This run uses the IHP SG13G2 PDK with a modified .lib file. The gates' delay, capacitance and power values were changed, so the results differ from those of the original IHP SG13G2. The other PDK files (.lef, .gds, wire RC) are unchanged.

**src/rtl/hps_uart_rx.sv**
```systemverilog
// Fabric-side UART receiver for the HPS console line: 8 data bits LSB first, optional parity,
// one stop bit, delivered through a one-entry valid/ready holding register.
module hps_uart_rx #(
  parameter int CLKS_PER_BIT = 434,
  parameter int PARITY       = 0
) (
  input  logic       clk_clk,
  input  logic       reset_reset_n,
  input  logic       rx_i,
  output logic [7:0] rx_data,
  output logic       rx_valid,
  input  logic       rx_ready,
  output logic       frame_err,
  output logic       parity_err,
  output logic       overrun,
  input  logic       overrun_clr,
  output logic [2:0] dbg_state_o
);

  localparam int CW = $clog2(CLKS_PER_BIT);
  localparam logic [CW-1:0] HALF_M1 = CW'(CLKS_PER_BIT / 2 - 1);
  localparam logic [CW-1:0] FULL_M1 = CW'(CLKS_PER_BIT - 1);

  typedef enum logic [2:0] {
    S_IDLE  = 3'd0,
    S_START = 3'd1,
    S_DATA  = 3'd2,
    S_PAR   = 3'd3,
    S_STOP  = 3'd4,
    S_BRK   = 3'd5
  } state_e;

  state_e        state_q, state_d;
  logic          meta_q, rs_q;
  logic [CW-1:0] cnt_q, cnt_d;
  logic [2:0]    idx_q, idx_d;
  logic [7:0]    shreg_q, shreg_d;
  logic          par_ok_q, par_ok_d;
  logic [7:0]    data_q, data_d;
  logic          valid_q, valid_d;
  logic          fe_q, fe_d;
  logic          pe_q, pe_d;
  logic          ovr_q, ovr_d;
  logic          tick;
  logic          deliver;

  assign tick = (cnt_q == '0);

  // Handshake: a byte transfers in any cycle where rx_valid & rx_ready; rx_data is held
  // stable while rx_valid is high and the consumer has not accepted it.
  always_comb begin
    state_d  = state_q;
    cnt_d    = cnt_q;
    idx_d    = idx_q;
    shreg_d  = shreg_q;
    par_ok_d = par_ok_q;
    fe_d     = 1'b0;
    pe_d     = 1'b0;
    deliver  = 1'b0;
    case (state_q)
      S_IDLE: begin
        if (!rs_q) begin
          state_d  = S_START;
          cnt_d    = HALF_M1;
          par_ok_d = 1'b1;
        end
      end
      S_START: begin
        if (tick) begin
          if (!rs_q) begin
            state_d = S_DATA;
            cnt_d   = FULL_M1;
            idx_d   = 3'd0;
          end else begin
            state_d = S_IDLE;
          end
        end else begin
          cnt_d = cnt_q - CW'(1);
        end
      end
      S_DATA: begin
        if (tick) begin
          shreg_d[idx_q] = rs_q;
          cnt_d          = FULL_M1;
          idx_d          = idx_q + 3'd1;
          if (idx_q == 3'd7) state_d = (PARITY != 0) ? S_PAR : S_STOP;
        end else begin
          cnt_d = cnt_q - CW'(1);
        end
      end
      S_PAR: begin
        if (tick) begin
          // Odd parity wants the XOR over data and parity bit to be 1, even wants 0.
          par_ok_d = (((^shreg_q) ^ rs_q) == (PARITY == 1));
          cnt_d    = FULL_M1;
          state_d  = S_STOP;
        end else begin
          cnt_d = cnt_q - CW'(1);
        end
      end
      S_STOP: begin
        if (tick) begin
          if (!rs_q) begin
            fe_d    = 1'b1;
            state_d = S_BRK;
          end else if (!par_ok_q) begin
            pe_d    = 1'b1;
            state_d = S_IDLE;
          end else begin
            deliver = 1'b1;
            state_d = S_IDLE;
          end
        end else begin
          cnt_d = cnt_q - CW'(1);
        end
      end
      S_BRK: begin
        if (rs_q) state_d = S_IDLE;
      end
      default: state_d = S_IDLE;
    endcase
  end

  always_comb begin
    valid_d = valid_q;
    data_d  = data_q;
    ovr_d   = ovr_q;
    if (valid_q && rx_ready) valid_d = 1'b0;
    if (deliver) begin
      if (!valid_q || rx_ready) begin
        valid_d = 1'b1;
        data_d  = shreg_q;
      end else begin
        ovr_d = 1'b1;
      end
    end
    if (overrun_clr) ovr_d = 1'b0;
  end

  always_ff @(posedge clk_clk or negedge reset_reset_n) begin
    if (!reset_reset_n) begin
      meta_q   <= 1'b1;
      rs_q     <= 1'b1;
      state_q  <= S_IDLE;
      cnt_q    <= '0;
      idx_q    <= 3'd0;
      shreg_q  <= 8'h00;
      par_ok_q <= 1'b1;
      data_q   <= 8'h00;
      valid_q  <= 1'b0;
      fe_q     <= 1'b0;
      pe_q     <= 1'b0;
      ovr_q    <= 1'b0;
    end else begin
      meta_q   <= rx_i;
      rs_q     <= meta_q;
      state_q  <= state_d;
      cnt_q    <= cnt_d;
      idx_q    <= idx_d;
      shreg_q  <= shreg_d;
      par_ok_q <= par_ok_d;
      data_q   <= data_d;
      valid_q  <= valid_d;
      fe_q     <= fe_d;
      pe_q     <= pe_d;
      ovr_q    <= ovr_d;
    end
  end

  assign rx_data     = data_q;
  assign rx_valid    = valid_q;
  assign frame_err   = fe_q;
  assign parity_err  = pe_q;
  assign overrun     = ovr_q;
  assign dbg_state_o = state_q;

endmodule

```
**config.mk**
```make
export PLATFORM = ihp-sg13g2
export DESIGN_NAME = hps_uart_rx
export DESIGN_NICKNAME = d
export VERILOG_FILES = /design/src/rtl/hps_uart_rx.sv
export SDC_FILE = /design/constraint.sdc
export NUM_CORES = 1
export LEC_CHECK = 0
export ABC_AREA = 1
export BUFFER_PORTS_ARGS = -buffer_cell sg13g2_buf_4
export CORE_MARGIN = 20
export CORE_UTILIZATION = 35
export CTS_CLUSTER_SIZE = 8
export DETAILED_ROUTE_END_ITERATION = 16
export GPL_TIMING_DRIVEN = 1
export HOLD_SLACK_MARGIN = 0.1
export LIB_FILES = /design/modified/sg13g2_stdcell_typ_1p20V_25C.lib
export PLACE_DENSITY = 0.53
export REMOVE_ABC_BUFFERS = 1
export SYNTH_ARGS = -nofsm -noshare
export SYNTH_HDL_FRONTEND = slang
export SYNTH_SLANG_ARGS = --single-unit
```
**constraint.sdc**
```tcl
create_clock -name clk_clk -period 2.1 [get_ports clk_clk]
set_input_delay 0.525 -clock clk_clk [delete_from_list [all_inputs] [get_ports clk_clk]]
set_output_delay 0.525 -clock clk_clk [all_outputs]
set_load 0.01 [all_outputs]
```
**ihp-sg13g2_excerpts/config.mk**
```make
# Some lines of ihp-sg13g2/config.mk
# A value set with ?= is a default, which the design's own settings replace.
export DONT_USE_CELLS += \
sg13g2_lgcp_1 \
sg13g2_sighold \
sg13g2_slgcp_1 \
sg13g2_dfrbp_2
export MIN_ROUTING_LAYER    ?= Metal2
export MAX_ROUTING_LAYER    ?= Metal5
```
**ihp-sg13g2_excerpts/tech.lef**
```lef
# Some lines of ihp-sg13g2/lef/sg13g2_tech.lef
LAYER Metal1
  TYPE ROUTING ;
  DIRECTION HORIZONTAL ;
  PITCH 0.42 ;
  WIDTH 0.16 ;
END Metal1
LAYER Metal2
  TYPE ROUTING ;
  DIRECTION VERTICAL ;
  PITCH 0.48 ;
  WIDTH 0.20 ;
END Metal2
LAYER Metal3
  TYPE ROUTING ;
  DIRECTION HORIZONTAL ;
  PITCH 0.42 ;
  WIDTH 0.20 ;
END Metal3
LAYER Metal4
  TYPE ROUTING ;
  DIRECTION VERTICAL ;
  PITCH 0.48 ;
  WIDTH 0.20 ;
END Metal4
LAYER Metal5
  TYPE ROUTING ;
  DIRECTION HORIZONTAL ;
  PITCH 0.42 ;
  WIDTH 0.20 ;
END Metal5
# Some lines of ihp-sg13g2/lef/sg13g2_stdcell.lef
SITE CoreSite
  CLASS CORE ;
  SIZE 0.48 BY 3.78 ;
END CoreSite
```
**ihp-sg13g2_excerpts/setRC.tcl**
```tcl
# Some lines of ihp-sg13g2/setRC.tcl
# Resistance in kohm and capacitance in pF, per um of wire. Final timing uses extracted values instead.
set_layer_rc -layer Metal2 -resistance 2.53519E-03 -capacitance 1.69121E-04
set_layer_rc -layer Metal3 -resistance 1.54329E-03 -capacitance 1.82832E-04
set_layer_rc -layer Metal4 -resistance 6.31424E-04 -capacitance 1.66454E-04
set_layer_rc -layer Metal5 -resistance 6.84051E-04 -capacitance 8.57431E-05
set_wire_rc -signal -resistance 2.07259E-03 -capacitance 1.73072E-04
set_wire_rc -clock -resistance 2.48603E-03 -capacitance 1.44812E-04
```
**ihp-sg13g2_excerpts/modified/cells.lib**
```liberty
/* modified .lib: these are not the original PDK's values */
/* An excerpt, not the whole library; the values are the modified ones that the flow read. Cells:
   for some kinds of gate, the type with the most total area after synthesis of the first run. Some
   cells of the worst setup path after synthesis of the first run are included. Some of that path's
   arcs have their delay table, with only the index points near the path's slews and loads. Where
   several tables fit an arc's edges, the slowest sets its delay; tables that set no delay on this
   path are left out. Further tables are examples, with their first few index points only.
   Everything else is left out. */
/* /design/modified/sg13g2_stdcell_typ_1p20V_25C.lib (modified) */
library (sg13g2_stdcell_typ_1p20V_25C) {
  delay_model : table_lookup;
  capacitive_load_unit (1,pf);
  leakage_power_unit : "1pW";
  time_unit : "1ns";
  voltage_unit : "1V";
  input_threshold_pct_fall : 50;
  input_threshold_pct_rise : 50;
  nom_voltage : 1.2;
  output_threshold_pct_fall : 50;
  output_threshold_pct_rise : 50;
  slew_lower_threshold_pct_fall : 20;
  slew_lower_threshold_pct_rise : 20;
  slew_upper_threshold_pct_fall : 80;
  slew_upper_threshold_pct_rise : 80;
  power_lut_template (POWER_7x7ds1) {
    variable_1 : input_transition_time;
    variable_2 : total_output_net_capacitance;
  }
  lu_table_template (TIMING_DELAY_7x7ds1) {
    variable_1 : input_net_transition;
    variable_2 : total_output_net_capacitance;
  }
  power_lut_template (passive_POWER_7x1ds1) {
    variable_1 : input_transition_time;
  }
  cell (sg13g2_a21o_1) {
    area : 12.7008;
    cell_leakage_power : 158.296;
    pin (X) {
      direction : "output";
      function : "((A1*A2)+B1)";
      max_capacitance : 0.3;
      timing () {
        related_pin : "A1";
        timing_sense : positive_unate;
        timing_type : combinational;
        cell_rise (TIMING_DELAY_7x7ds1) {
          index_1 ("0.0186, 0.0966");
          index_2 ("0.001, 0.0234");
          values ( \
            "0.117115, 0.219617", \
            "0.169132, 0.271816" \
          );
        }
      }
    }
    pin (A1) {
      direction : "input";
      capacitance : 0.00252735;
    }
    pin (A2) {
      direction : "input";
      capacitance : 0.00261083;
    }
    pin (B1) {
      direction : "input";
      capacitance : 0.00244742;
    }
  }
  cell (sg13g2_and3_1) {
    area : 12.7008;
    cell_leakage_power : 109.996;
    pin (X) {
      direction : "output";
      function : "(A*B*C)";
      max_capacitance : 0.3;
      timing () {
        related_pin : "A";
        timing_sense : positive_unate;
        timing_type : combinational;
        cell_rise (TIMING_DELAY_7x7ds1) {
          index_1 ("0.0186, 0.0966");
          index_2 ("0.001, 0.0234");
          values ( \
            "0.119568, 0.220126", \
            "0.161861, 0.263098" \
          );
        }
      }
    }
    pin (A) {
      direction : "input";
      capacitance : 0.00278929;
    }
    pin (B) {
      direction : "input";
      capacitance : 0.00276585;
    }
    pin (C) {
      direction : "input";
      capacitance : 0.00277473;
    }
  }
  cell (sg13g2_buf_4) {
    area : 14.5152;
    pin (X) {
      direction : "output";
      function : "A";
      max_capacitance : 1.2;
      timing () {
        related_pin : "A";
        timing_sense : positive_unate;
        timing_type : combinational;
        cell_fall (TIMING_DELAY_7x7ds1) {
          index_1 ("0.0186, 0.0966");
          index_2 ("0.001, 0.0936");
          values ( \
            "0.0949158, 0.192502", \
            "0.151765, 0.250884" \
          );
        }
      }
    }
    pin (A) {
      direction : "input";
      capacitance : 0.003443;
    }
  }
  cell (sg13g2_buf_8) {
    area : 23.5872;
    cell_leakage_power : 436.395;
    pin (X) {
      direction : "output";
      function : "A";
      max_capacitance : 2.4;
      timing () {
        related_pin : "A";
        timing_sense : positive_unate;
        timing_type : combinational;
        cell_fall (TIMING_DELAY_7x7ds1) {
          index_1 ("0.0186, 0.0966");
          index_2 ("0.001, 0.1872, 0.312");
          values ( \
            "0.095822, 0.195448, 0.249739", \
            "0.152301, 0.253766, 0.308148" \
          );
        }
      }
    }
    pin (A) {
      direction : "input";
      capacitance : 0.00796618;
    }
  }
  cell (sg13g2_dfrbpq_1) {
    area : 48.9888;
    cell_leakage_power : 490.095;
    pin (Q) {
      direction : "output";
      function : "IQ";
      max_capacitance : 0.3;
      timing () {
        related_pin : "CLK";
        timing_sense : non_unate;
        timing_type : rising_edge;
        cell_fall (TIMING_DELAY_7x7ds1) {
          index_1 ("0.0186, 0.0966");
          index_2 ("0.001, 0.0234");
          values ( \
            "0.148114, 0.200753", \
            "0.184218, 0.236979" \
          );
        }
      }
    }
    pin (CLK) {
      direction : "input";
      capacitance : 0.00312974;
      internal_power () {
        rise_power (passive_POWER_7x1ds1) {
          index_1 ("0.0186, 0.0966");
          values ( \
            "0.0173435, 0.016737" \
          );
        }
      }
    }
    pin (D) {
      direction : "input";
      capacitance : 0.00160417;
    }
    pin (RESET_B) {
      direction : "input";
      capacitance : 0.00574793;
    }
    ff (IQ,IQN) {
      clear : "RESET_B'";
      clocked_on : "CLK";
      next_state : "D";
    }
  }
  cell (sg13g2_inv_1) {
    area : 5.4432;
    cell_leakage_power : 68.0435;
    pin (Y) {
      direction : "output";
      function : "!(A)";
      max_capacitance : 0.3;
      timing () {
        related_pin : "A";
        timing_sense : negative_unate;
        timing_type : combinational;
        cell_rise (TIMING_DELAY_7x7ds1) {
          index_1 ("0.0186, 0.0966");
          index_2 ("0.001, 0.0234, 0.039");
          values ( \
            "0.0240607, 0.0993294, 0.14992", \
            "0.0466051, 0.149033, 0.20164" \
          );
        }
      }
    }
    pin (A) {
      direction : "input";
      capacitance : 0.00341227;
    }
  }
  cell (sg13g2_nand2_1) {
    area : 7.2576;
    cell_leakage_power : 59.3093;
    pin (Y) {
      direction : "output";
      function : "!(A*B)";
      max_capacitance : 0.3;
    }
    pin (A) {
      direction : "input";
      capacitance : 0.00256848;
    }
    pin (B) {
      direction : "input";
      capacitance : 0.00265053;
    }
  }
  cell (sg13g2_nand3_1) {
    area : 9.072;
    pin (Y) {
      direction : "output";
      function : "!(A*B*C)";
      max_capacitance : 0.3;
      timing () {
        related_pin : "A";
        timing_sense : negative_unate;
        timing_type : combinational;
        cell_fall (TIMING_DELAY_7x7ds1) {
          index_1 ("0.0186, 0.0966, 0.174");
          index_2 ("0.001, 0.0234, 0.039");
          values ( \
            "0.0531548, 0.218094, 0.3307", \
            "0.0839989, 0.262668, 0.375916", \
            "0.103616, 0.305318, 0.420807" \
          );
        }
      }
    }
    pin (A) {
      direction : "input";
      capacitance : 0.002563;
    }
    pin (B) {
      direction : "input";
      capacitance : 0.00267845;
    }
    pin (C) {
      direction : "input";
      capacitance : 0.00265146;
    }
  }
  cell (sg13g2_nand3b_1) {
    area : 12.7008;
    pin (Y) {
      direction : "output";
      function : "!(!A_N*B*C)";
      max_capacitance : 0.3;
      timing () {
        related_pin : "B";
        timing_sense : negative_unate;
        timing_type : combinational;
        cell_fall (TIMING_DELAY_7x7ds1) {
          index_1 ("0.0966, 0.174");
          index_2 ("0.001, 0.0234");
          values ( \
            "0.0980438, 0.273386", \
            "0.118599, 0.311018" \
          );
        }
      }
    }
    pin (A_N) {
      direction : "input";
      capacitance : 0.00197808;
    }
    pin (B) {
      direction : "input";
      capacitance : 0.00264605;
    }
    pin (C) {
      direction : "input";
      capacitance : 0.00266096;
    }
  }
  cell (sg13g2_nor2_1) {
    area : 7.2576;
    cell_leakage_power : 44.7787;
    pin (Y) {
      direction : "output";
      function : "!(A+B)";
      max_capacitance : 0.3;
      internal_power () {
        related_pin : "B";
        rise_power (POWER_7x7ds1) {
          index_1 ("0.0186, 0.0966");
          index_2 ("0.001, 0.0234");
          values ( \
            "0.00249055, 0.00295639", \
            "0.00239755, 0.00267397" \
          );
        }
      }
    }
    pin (A) {
      direction : "input";
      capacitance : 0.00291905;
    }
    pin (B) {
      direction : "input";
      capacitance : 0.0028023;
    }
  }
  cell (sg13g2_nor3_2) {
    area : 16.3296;
    pin (Y) {
      direction : "output";
      function : "!(A+B+C)";
      max_capacitance : 0.6;
      timing () {
        related_pin : "C";
        timing_sense : negative_unate;
        timing_type : combinational;
        cell_rise (TIMING_DELAY_7x7ds1) {
          index_1 ("0.0966, 0.174, 0.3294");
          index_2 ("0.001, 0.0468");
          values ( \
            "0.0709179, 0.288496", \
            "0.0854669, 0.319717", \
            "0.105456, 0.380264" \
          );
        }
      }
    }
    pin (A) {
      direction : "input";
      capacitance : 0.0055293;
    }
    pin (B) {
      direction : "input";
      capacitance : 0.00552173;
    }
    pin (C) {
      direction : "input";
      capacitance : 0.00534898;
    }
  }
  cell (sg13g2_o21ai_1) {
    area : 9.072;
    cell_leakage_power : 83.5824;
    pin (Y) {
      direction : "output";
      function : "!((A1+A2)*B1)";
      max_capacitance : 0.3;
      timing () {
        related_pin : "B1";
        timing_sense : negative_unate;
        timing_type : combinational;
        when : "(!A1 * A2)";
        cell_fall (TIMING_DELAY_7x7ds1) {
          index_1 ("0.0186, 0.0966");
          index_2 ("0.001, 0.0234");
          values ( \
            "0.0311432, 0.127929", \
            "0.0523451, 0.168203" \
          );
        }
      }
      internal_power () {
        related_pin : "B1";
        rise_power (POWER_7x7ds1) {
          index_1 ("0.0186, 0.0966");
          index_2 ("0.001, 0.0234, 0.039");
          values ( \
            "0.00176066, 0.00229458, 0.00228666", \
            "0.00160122, 0.0020492, 0.00208971" \
          );
        }
      }
    }
    pin (A1) {
      direction : "input";
      capacitance : 0.00357384;
    }
    pin (A2) {
      direction : "input";
      capacitance : 0.00354104;
    }
    pin (B1) {
      direction : "input";
      capacitance : 0.00340221;
    }
  }
  cell (sg13g2_xnor2_1) {
    area : 14.5152;
    cell_leakage_power : 179.186;
    pin (Y) {
      direction : "output";
      function : "!(A^B)";
      max_capacitance : 0.3;
      timing () {
        related_pin : "A";
        timing_sense : non_unate;
        timing_type : combinational;
        cell_rise (TIMING_DELAY_7x7ds1) {
          index_1 ("0.0186, 0.0966, 0.174");
          index_2 ("0.001, 0.0234");
          values ( \
            "0.0484125, 0.165909", \
            "0.0729246, 0.194539", \
            "0.088152, 0.219267" \
          );
        }
      }
    }
    pin (A) {
      direction : "input";
      capacitance : 0.00640884;
    }
    pin (B) {
      direction : "input";
      capacitance : 0.00580067;
    }
  }
}
```
Results with the modified .lib:
### Use of the excerpt's cells after synthesis of the first run

Cells by type:

| library cell | count | area (µm²) |
|---|---|---|
| dfrbpq_1 | 38 | 1861.6 |
| nor2_1 | 47 | 341.1 |
| o21ai_1 | 25 | 226.8 |
| nand2_1 | 31 | 225.0 |
| xnor2_1 | 15 | 217.7 |
| inv_1 | 28 | 152.4 |
| nand3_1 | 7 | 63.5 |
| nand3b_1 | 2 | 25.4 |
| buf_8 | 1 | 23.6 |
| nor3_2 | 1 | 16.3 |
| buf_4 | 1 | 14.5 |
| a21o_1 | 1 | 12.7 |
| and3_1 | 1 | 12.7 |
| types not in the excerpt (10) | 42 | 402.8 |
| all cells | 240 | 3596.1 |

### Worst setup path after synthesis of the first run, arc by arc

No wires, ideal clock.

| launch | value |
|---|---|
| path kind | reg-to-reg |
| clock arrival at the launching flip-flop | 0.0000 ns |

Arcs:

| library cell | arc | edges | input transition (ns) | fanout | load (pF) | arc delay (ns) | output arrival (ns) |
|---|---|---|---|---|---|---|---|
| dfrbpq_1 | CLK->Q | rise->fall | 0.0000 | 5 | 0.0210 | 0.1865 | 0.1865 |
| nor2_2 | A->Y | fall->rise | 0.0690 | 2 | 0.0084 | 0.0797 | 0.2663 |
| nand3_1 | A->Y | rise->fall | 0.0600 | 2 | 0.0110 | 0.1461 | 0.4124 |
| nor3_2 | C->Y | fall->rise | 0.1422 | 2 | 0.0084 | 0.1163 | 0.5287 |
| nand3_1 | A->Y | rise->fall | 0.1082 | 5 | 0.0191 | 0.2345 | 0.7632 |
| nor2_2 | B->Y | fall->rise | 0.2227 | 6 | 0.0173 | 0.1486 | 0.9118 |
| nand3b_1 | B->Y | rise->fall | 0.1250 | 1 | 0.0033 | 0.1242 | 1.0360 |
| buf_4 | A->X | fall->fall | 0.0802 | 7 | 0.0230 | 0.1633 | 1.1993 |
| buf_8 | A->X | fall->fall | 0.0521 | 10 | 0.0318 | 0.1367 | 1.3360 |
| nand2_1 | A->Y | fall->rise | 0.0433 | 1 | 0.0035 | 0.0451 | 1.3811 |
| o21ai_1 | B1->Y | rise->fall | 0.0400 | 1 | 0.0016 | 0.0398 | 1.4208 |

| at the end point | value |
|---|---|
| data arrival time | 1.4208 ns |
| required time | 1.9826 ns |
| path slack | 0.5618 ns |

Results with the modified .lib:
==> results of run 1 <==
==> per-layer routing <==
metal	track usage	vias to the layer above	share of wire
Metal5	0	-	0
Metal4	0	0	0.0077
Metal3	0.0747	14	0.51
Metal2	0.0957	687	0.48
Metal1	-	877	-
==> power by group through the flow <==
stage | clock [mW] | sequential, mW | combinational, mW
global placement | 0 | 1.87 | 0.587
detailed placement | 0 | 1.87 | 0.586
finish | 0.420 | 1.84 | 0.584
floorplan | 0 | 1.87 | 0.392
global route | 0.462 | 1.85 | 0.655
CTS | 0.431 | 1.84 | 0.587
==> logic make-up (layout without fill, tap and decap cells) <==
family | after synthesis | after routing
flip-flops | 38 | 38
XOR/XNOR | 18 | 18
AND/OR/NAND/NOR | 123 | 123
AO/OA/AOI/OAI | 27 | 27
buffers and inverters | 34 | 74
==> layout by cell type, fill, tap and decap left out, types with 2 or more instances in the layout <==
cell and n:
sg13g2_nor2_2 2, sg13g2_nor2b_1 2, sg13g2_nand4_1 2, sg13g2_xor2_1 3, sg13g2_o21ai_1 25, sg13g2_dfrbpq_1 38, sg13g2_buf_4 28, sg13g2_inv_1 30
sg13g2_xnor2_1 15, sg13g2_nand3b_1 2, sg13g2_nand2b_1 4, sg13g2_nand2_1 31, sg13g2_nor2_1 47, sg13g2_nand3_1 7, sg13g2_nor3_1 23, sg13g2_buf_1 16
==> final cells by class <==
cell class                      count  area (um2)  share of cell area
Timing Repair Buffer               35         392              0.0966
Sequential cell                    38        1860               0.459
Clock buffer                        9         131              0.0322
Clock inverter                      2        10.9             0.00268
Inverter                           28         152              0.0376
Multi-Input combinational cell    168        1510               0.372
==> critical path, cell delays in order, from the launching register on <==
cell and delay, ns:
sg13g2_dfrbpq_1 0.22, sg13g2_nor2_2 0.09, sg13g2_nand3_1 0.17, sg13g2_nor3_2 0.13, sg13g2_nand3_1 0.17, sg13g2_nor2_2 0.19, sg13g2_nand3b_1 0.26, sg13g2_buf_1 0.28
sg13g2_nand2_1 0.09, sg13g2_o21ai_1 0.05
==> sequential cells by signal (all words and copies together) (netlist names) <==
signal,cells
frame_err,1
cnt_q,9
par_ok_q,1
shreg_q,8
rx_data,8
dbg_state_o,3
meta_q,1
rx_valid,1
parity_err,1
overrun,1
rs_q,1
idx_q,3
==> path summary, 6_finish.rpt <==
path / start / cells past startpoint / slack (ns) / end
hold / removal: meta_q / 0 / 0.20 / rs_q
setup reg to reg: cnt_q[0] / 9 / 0.33 / rx_data[3]
setup / recovery: cnt_q[0] / 9 / 0.33 / rx_data[3]
hold reg to reg: meta_q / 0 / 0.20 / rs_q
min in group asynchronous: reset_reset_n / 1 / 0.43 / rx_data[7]
max in group asynchronous: reset_reset_n / 2 / 1.18 / shreg_q[6]
==> metrics by stage <==
stage          setup WS, ns  power (mW)  utilization
2_1_floorplan         0.415        2.26            -
3_3_place_gp          0.348        2.46        0.395
3_5_place_dp          0.345        2.45        0.395
4_1_cts               0.317        2.86        0.410
5_1_grt               0.117        2.97        0.410
6_report              0.329        2.84        0.410
==> cell usage after synthesis, drive strengths merged <==
cell    number  share of area
a21o         1         0.0035
a21oi        1         0.0025
nor2b        2         0.0050
dfrbpq      38           0.52
nand2       31          0.063
nor2        49           0.10
buf          6          0.020
xor2         3          0.012
nor4         1         0.0030
inv         28          0.042
and3         1         0.0035
o21ai       25          0.063
nand4        2         0.0061
nand3        7          0.018
nor3        24          0.063
nand3b       2         0.0071
xnor2       15          0.061
nand2b       4          0.010
==> flow_summary_export.csv, run 1 <==
group,metric,value,unit
power_and_ir_drop,max-vdd-ir-drop,4.31,mV
drt,routed_wire_length_per_instance,20.4,um
power_and_ir_drop,power.static_leakage,283,nW
setup_path,endpoint_kind,"flip-flop",
yosys,post_synth.cell_area_avg,15.0,um2
setup_path,timing.critical_path.from_type,"flip-flop",
finish,number_of_fill_cells,629,
clocking,post_cts.repair.setup_buffers,0,
clocking,htree_levels,3,
hold_path,min-delay-path-class,"reg2reg",
placed_design,postPlaceCellArea,3920,um2
timing,drv_fanout,0,
power_and_ir_drop,switching_share,0.196,
yosys,synth_simple_gate_area_frac,0.279,
yosys,synth-seq-cells,38,
placed_design,gp_routability_congestion,0.463,
finish,share_of_post_route_cells_with_drive_strength_above_1,0.111,
clocking,cts_made_buffers,9,
clocking,cts.root.buffer_cell,"sg13g2_buf_4",
outcome,run_status,"completed",
clocking,clock_sinks,38,
drt,routed_wirelength,5720,um
timing,slew_viol_final,0,
drt,drc_errors,0,
setup_path,cp_data_required_time,2.35,ns
setup_path,worst-setup-path-type,"reg2reg",
floorplan,design.die.area,20000,um2
placed_design,place.port_buffers,19,
drt,drt_iter0_markers,40,
finish,area.growth.synth_to_final,12.9,%
power_and_ir_drop,power_density_cells,701,nW/um2
yosys,fraction_of_the_mapped_netlist_area_in_compound_gates,0.0691,
placed_design,hpwl,4360,um
finish,antenna-diode-count,0,
power_and_ir_drop,pwr-share-comb,0.205,
drt,routedLengthmetal2,2750,um
power_and_ir_drop,internal-power,2.29,mW
global_routing,grt_start_max_net_pins,9,
floorplan,vertical_die_dimension,141,um
floorplan,io-pin-count,20,
clocking,cts-resized-gates,0,
finish,final_cell_count_no_fill,280,
timing,final.setup_skew,0.00560,ns
timing,fmaxAchievable,565,MHz
global_routing,vias_in_the_first_global_route,1683,
yosys,netlist-cell-type-count,23,
setup_path,crit_arrival,2.02,ns
run,drv_cap,0,
global_routing,grt.overflow.total,0,
finish,layout.cell_area.non_filler,4060,um2
timing,post-route-period-util,0.843,
setup_path,worst-path-max-fanout,8,
yosys,post_synth_instance_area,3600,um2
timing,post_layout_min_period,1.77,ns
finish,final_nets,285,
clocking,cts_hold_buf,0,
drt,vias_per_inst,5.64,
floorplan,initial_utilization,0.363,
timing,timing.final.hold_violations,0,
global_routing,antenna_found_initial,0,
clocking,cts_max_path_buffers,2,
clocking,clk_latency,0.36,ns
placed_design,placed_cells_incl_taps,269,
floorplan,rows,26,
global_routing,grtUsageTotal,0.0420,
yosys,synth.mux.area_fraction,0,
clocking,tritoncts,"built",
timing,timing.max_slew.rel_slack,0.840,
power_and_ir_drop,clock_power_share,0.148,
global_routing,first_pass_grt_wire_length,9400,um
drt,drt_pre_antenna_iters,4,
floorplan,tapCellCount,0,
timing,setup_total_negative_slack,0,ns
timing,setup_viols_final,0,
timing,finalHoldWorstSlack,0.195,ns
yosys,synthCells,240,
power_and_ir_drop,switchingPower,558,uW
clocking,worst_setup_hold_path_clk_slew,0.07,ns
yosys,synth.yosys.seq_area_share,0.518,
timing,max_slew.worst_pin.slew,0.400,ns
yosys,synth_comb_area_leader,"simple AND/OR/NAND/NOR gates",
yosys,ys.warnings.count,1,
floorplan,fp.coreArea,9910,um2
drt,detailroute.via_count,1578,
yosys,synthXorXnorAreaFrac,0.0727,
power_and_ir_drop,share_seq_of_total_power,0.647,
floorplan,chipWidth,141,um
drt,route.metal4.wl,44,um
timing,rsz0062_at_grt,"no",
drt,drtAntennaViolNets,0,
drt,wl_metal3,2930,um
No activity file was read; power rests on OpenSTA's default activity.
==> run 2: changes to the inputs <==
==> constraint.sdc (replaced) <==
create_clock -name clk_clk -period 1.79 [get_ports clk_clk]
set_input_delay 0.4475 -clock clk_clk [delete_from_list [all_inputs] [get_ports clk_clk]]
set_output_delay 0.4475 -clock clk_clk [all_outputs]
set_load 0.01 [all_outputs]
Results with the modified .lib:
==> run 2 against run 1 <==
Via count up 2.1%. Hold slack better by 0.0018 ns. Clock power up 16%. Power up 19%. Routed wire length up 0.59%. Critical path depth unchanged. Count of clock-buffer cells in the layout unchanged. Maximum frequency up 9.0%. Sequential power up 17%. Largest power group unchanged.
==> flow_summary_export.csv, run 2 (synthesized netlist as in run 1, its figures left out) <==
group,metric,value,unit
setup_path,endpoint_kind,"flip-flop",
finish,final_nets,291,
timing,timing.final.hold_violations,0,
drt,drc_errors,0,
finish,final_cell_mix,"45 x sg13g2_nor2_1, 38 x sg13g2_dfrbpq_1, 30 x sg13g2_inv_1, 30 x sg13g2_nand2_1, 29 x sg13g2_buf_4",
floorplan,vertical_die_dimension,141,um
drt,routed_wire_length_per_instance,20.1,um
timing,setup_viols_final,0,
placed_design,hpwl,4430,um
finish,multiInputGateArea,1520,um2
finish,antenna-diode-count,0,
timing,post_layout_min_period,1.62,ns
setup_path,worst-r2r-cell-count,9,
finish,registers.top_by_ff_count,"cnt_q",
clocking,htree_levels,3,
floorplan,chipWidth,141,um
finish,area.growth.synth_to_final,15.1,%
global_routing,grt.overflow.total,0,
placed_design,postPlaceCellArea,3970,um2
setup_path,timing.critical_path.from_type,"flip-flop",
setup_path,reg2reg_from,"cnt_q[0]",
clocking,worst_setup_hold_path_clk_slew,0.07,ns
clocking,cts_max_path_buffers,2,
global_routing,grt_start_max_net_pins,9,
finish,largest_register_ff_count,9,
clocking,clk_latency,0.37,ns
clocking,cts.root.buffer_cell,"sg13g2_buf_4",
setup_path,regToRegSetupSlack,0.17,ns
clocking,cts_hold_buf,0,
drt,detailroute.via_count,1611,
timing,max_slew.worst_pin.slew,0.376,ns
placed_design,gp_routability_congestion,0.463,
setup_path,r2r_end,"shreg_q[4]",
timing,post-route-period-util,0.908,
global_routing,antenna_found_initial,0,
power_and_ir_drop,power_density_cells,819,nW/um2
floorplan,fp.coreArea,9910,um2
timing,setup_ws,0.165,ns
floorplan,initial_utilization,0.363,
finish,number_of_fill_cells,648,
outcome,run_status,"completed",
clocking,cts_made_buffers,9,
timing,slew_viol_final,0,
finish,utilization,0.418,
drt,drt_iter0_markers,70,
run,drv_cap,0,
power_and_ir_drop,power.static_leakage,277,nW
drt,drtAntennaViolNets,0,
hold_path,min-delay-path-class,"reg2reg",
finish,layout.cell_area.non_filler,4140,um2
power_and_ir_drop,max-vdd-ir-drop,8.05,mV
placed_design,pre_cts_slack,0.130,ns
timing,timing.max_slew.rel_slack,0.850,
timing,fmaxAchievable,615,MHz
global_routing,vias_in_the_first_global_route,1635,
timing,final.setup_skew,0.00741,ns
clocking,clock_sinks,38,
setup_path,crit_path_end,"shreg_q[4]",
drt,routed_wirelength,5760,um
clocking,tritoncts,"built",
floorplan,io-pin-count,20,
global_routing,first_pass_grt_wire_length,9350,um
floorplan,rows,26,
setup_path,crit_arrival,1.88,ns
floorplan,design.die.area,20000,um2
floorplan,tapCellCount,0,
setup_path,critPathLaunch,"cnt_q[0]",
timing,drv_fanout,0,
finish,seq_area,1860,um2
drt,drt_pre_antenna_iters,4,
setup_path,worst-setup-path-type,"reg2reg",
setup_path,cp_data_required_time,2.05,ns
placed_design,place.port_buffers,19,
finish,mostFrequentLayoutCell,"sg13g2_nor2_1",
drt,vias_per_inst,5.63,
finish,share_of_post_route_cells_with_drive_strength_above_1,0.133,
setup_path,worst-path-max-fanout,5,
global_routing,grtUsageTotal,0.0426,
[run 2: changes by cell type in the layout (fill, tap and decap cells not counted), sizes merged]
cell	change
buf	+6
[run 2: worst min-delay path by stage]
stage | end | startpoint | cells past startpoint | slack, ns
global placement | rs_q | meta_q | 0 | 0.18
global route | meta_q | rx_i | 2 | 0.18
CTS | rs_q | meta_q | 0 | 0.20
floorplan | rs_q | meta_q | 0 | 0.18
detailed placement | rs_q | meta_q | 0 | 0.18
finish | rs_q | meta_q | 0 | 0.20
[run 2: critical path, stage by stage, from the launching register on]
cell             delay [ns]
sg13g2_dfrbpq_1        0.23
sg13g2_nor2_2          0.09
sg13g2_nand3_1         0.15
sg13g2_nor3_2          0.13
sg13g2_nand3_1         0.19
sg13g2_buf_2           0.21
sg13g2_nor3_1          0.20
sg13g2_nand2_1         0.14
sg13g2_nor3_1          0.12
sg13g2_nor2_1          0.06
[run 2: metal layers]
layer   share of wire  wire [um]  up-vias  global-route usage
Metal5              0          0        -                   0
Metal3           0.51       2910       13              0.0776
Metal4          0.015         84        0                   0
Metal1              -          -      889                   -
Metal2           0.48       2760      709              0.0945
[run 2: repair_timing]
action,CTS,global route
resized for setup,0,6
setup endpoints to repair,0,19
hold endpoints to repair,0,0
setup buffers,0,1
[run 2: through the flow]
| step | setup TNS [ns] | power (mW) | cells | hold slack, ns |
|---|---|---|---|---|
| 6_report | 0 | 3.39 | 286 | 0.197 |
| 5_1_grt | -0.0277 | 3.53 | 286 | 0.185 |
| 4_1_cts | 0 | 3.39 | 285 | 0.200 |
| 3_5_place_dp | 0 | 2.92 | 274 | 0.180 |
| 3_3_place_gp | 0 | 2.92 | 274 | 0.178 |
| 2_1_floorplan | 0 | 2.65 | 234 | 0.177 |
[run 2: layout make-up]
| class | count | area share |
|---|---|---|
| clock buffers | 9 | 0.0316 |
| clock inverters | 2 | 0.00263 |
| inverters | 28 | 0.0368 |
| multi-input cells | 168 | 0.368 |
| flip-flops and latches | 38 | 0.450 |
| repair buffers | 41 | 0.112 |
[run 2: power breakdown]
part	switching [mW]	internal [mW]
sequential	0.0889	2.08
combinational	0.381	0.358
clock	0.199	0.290
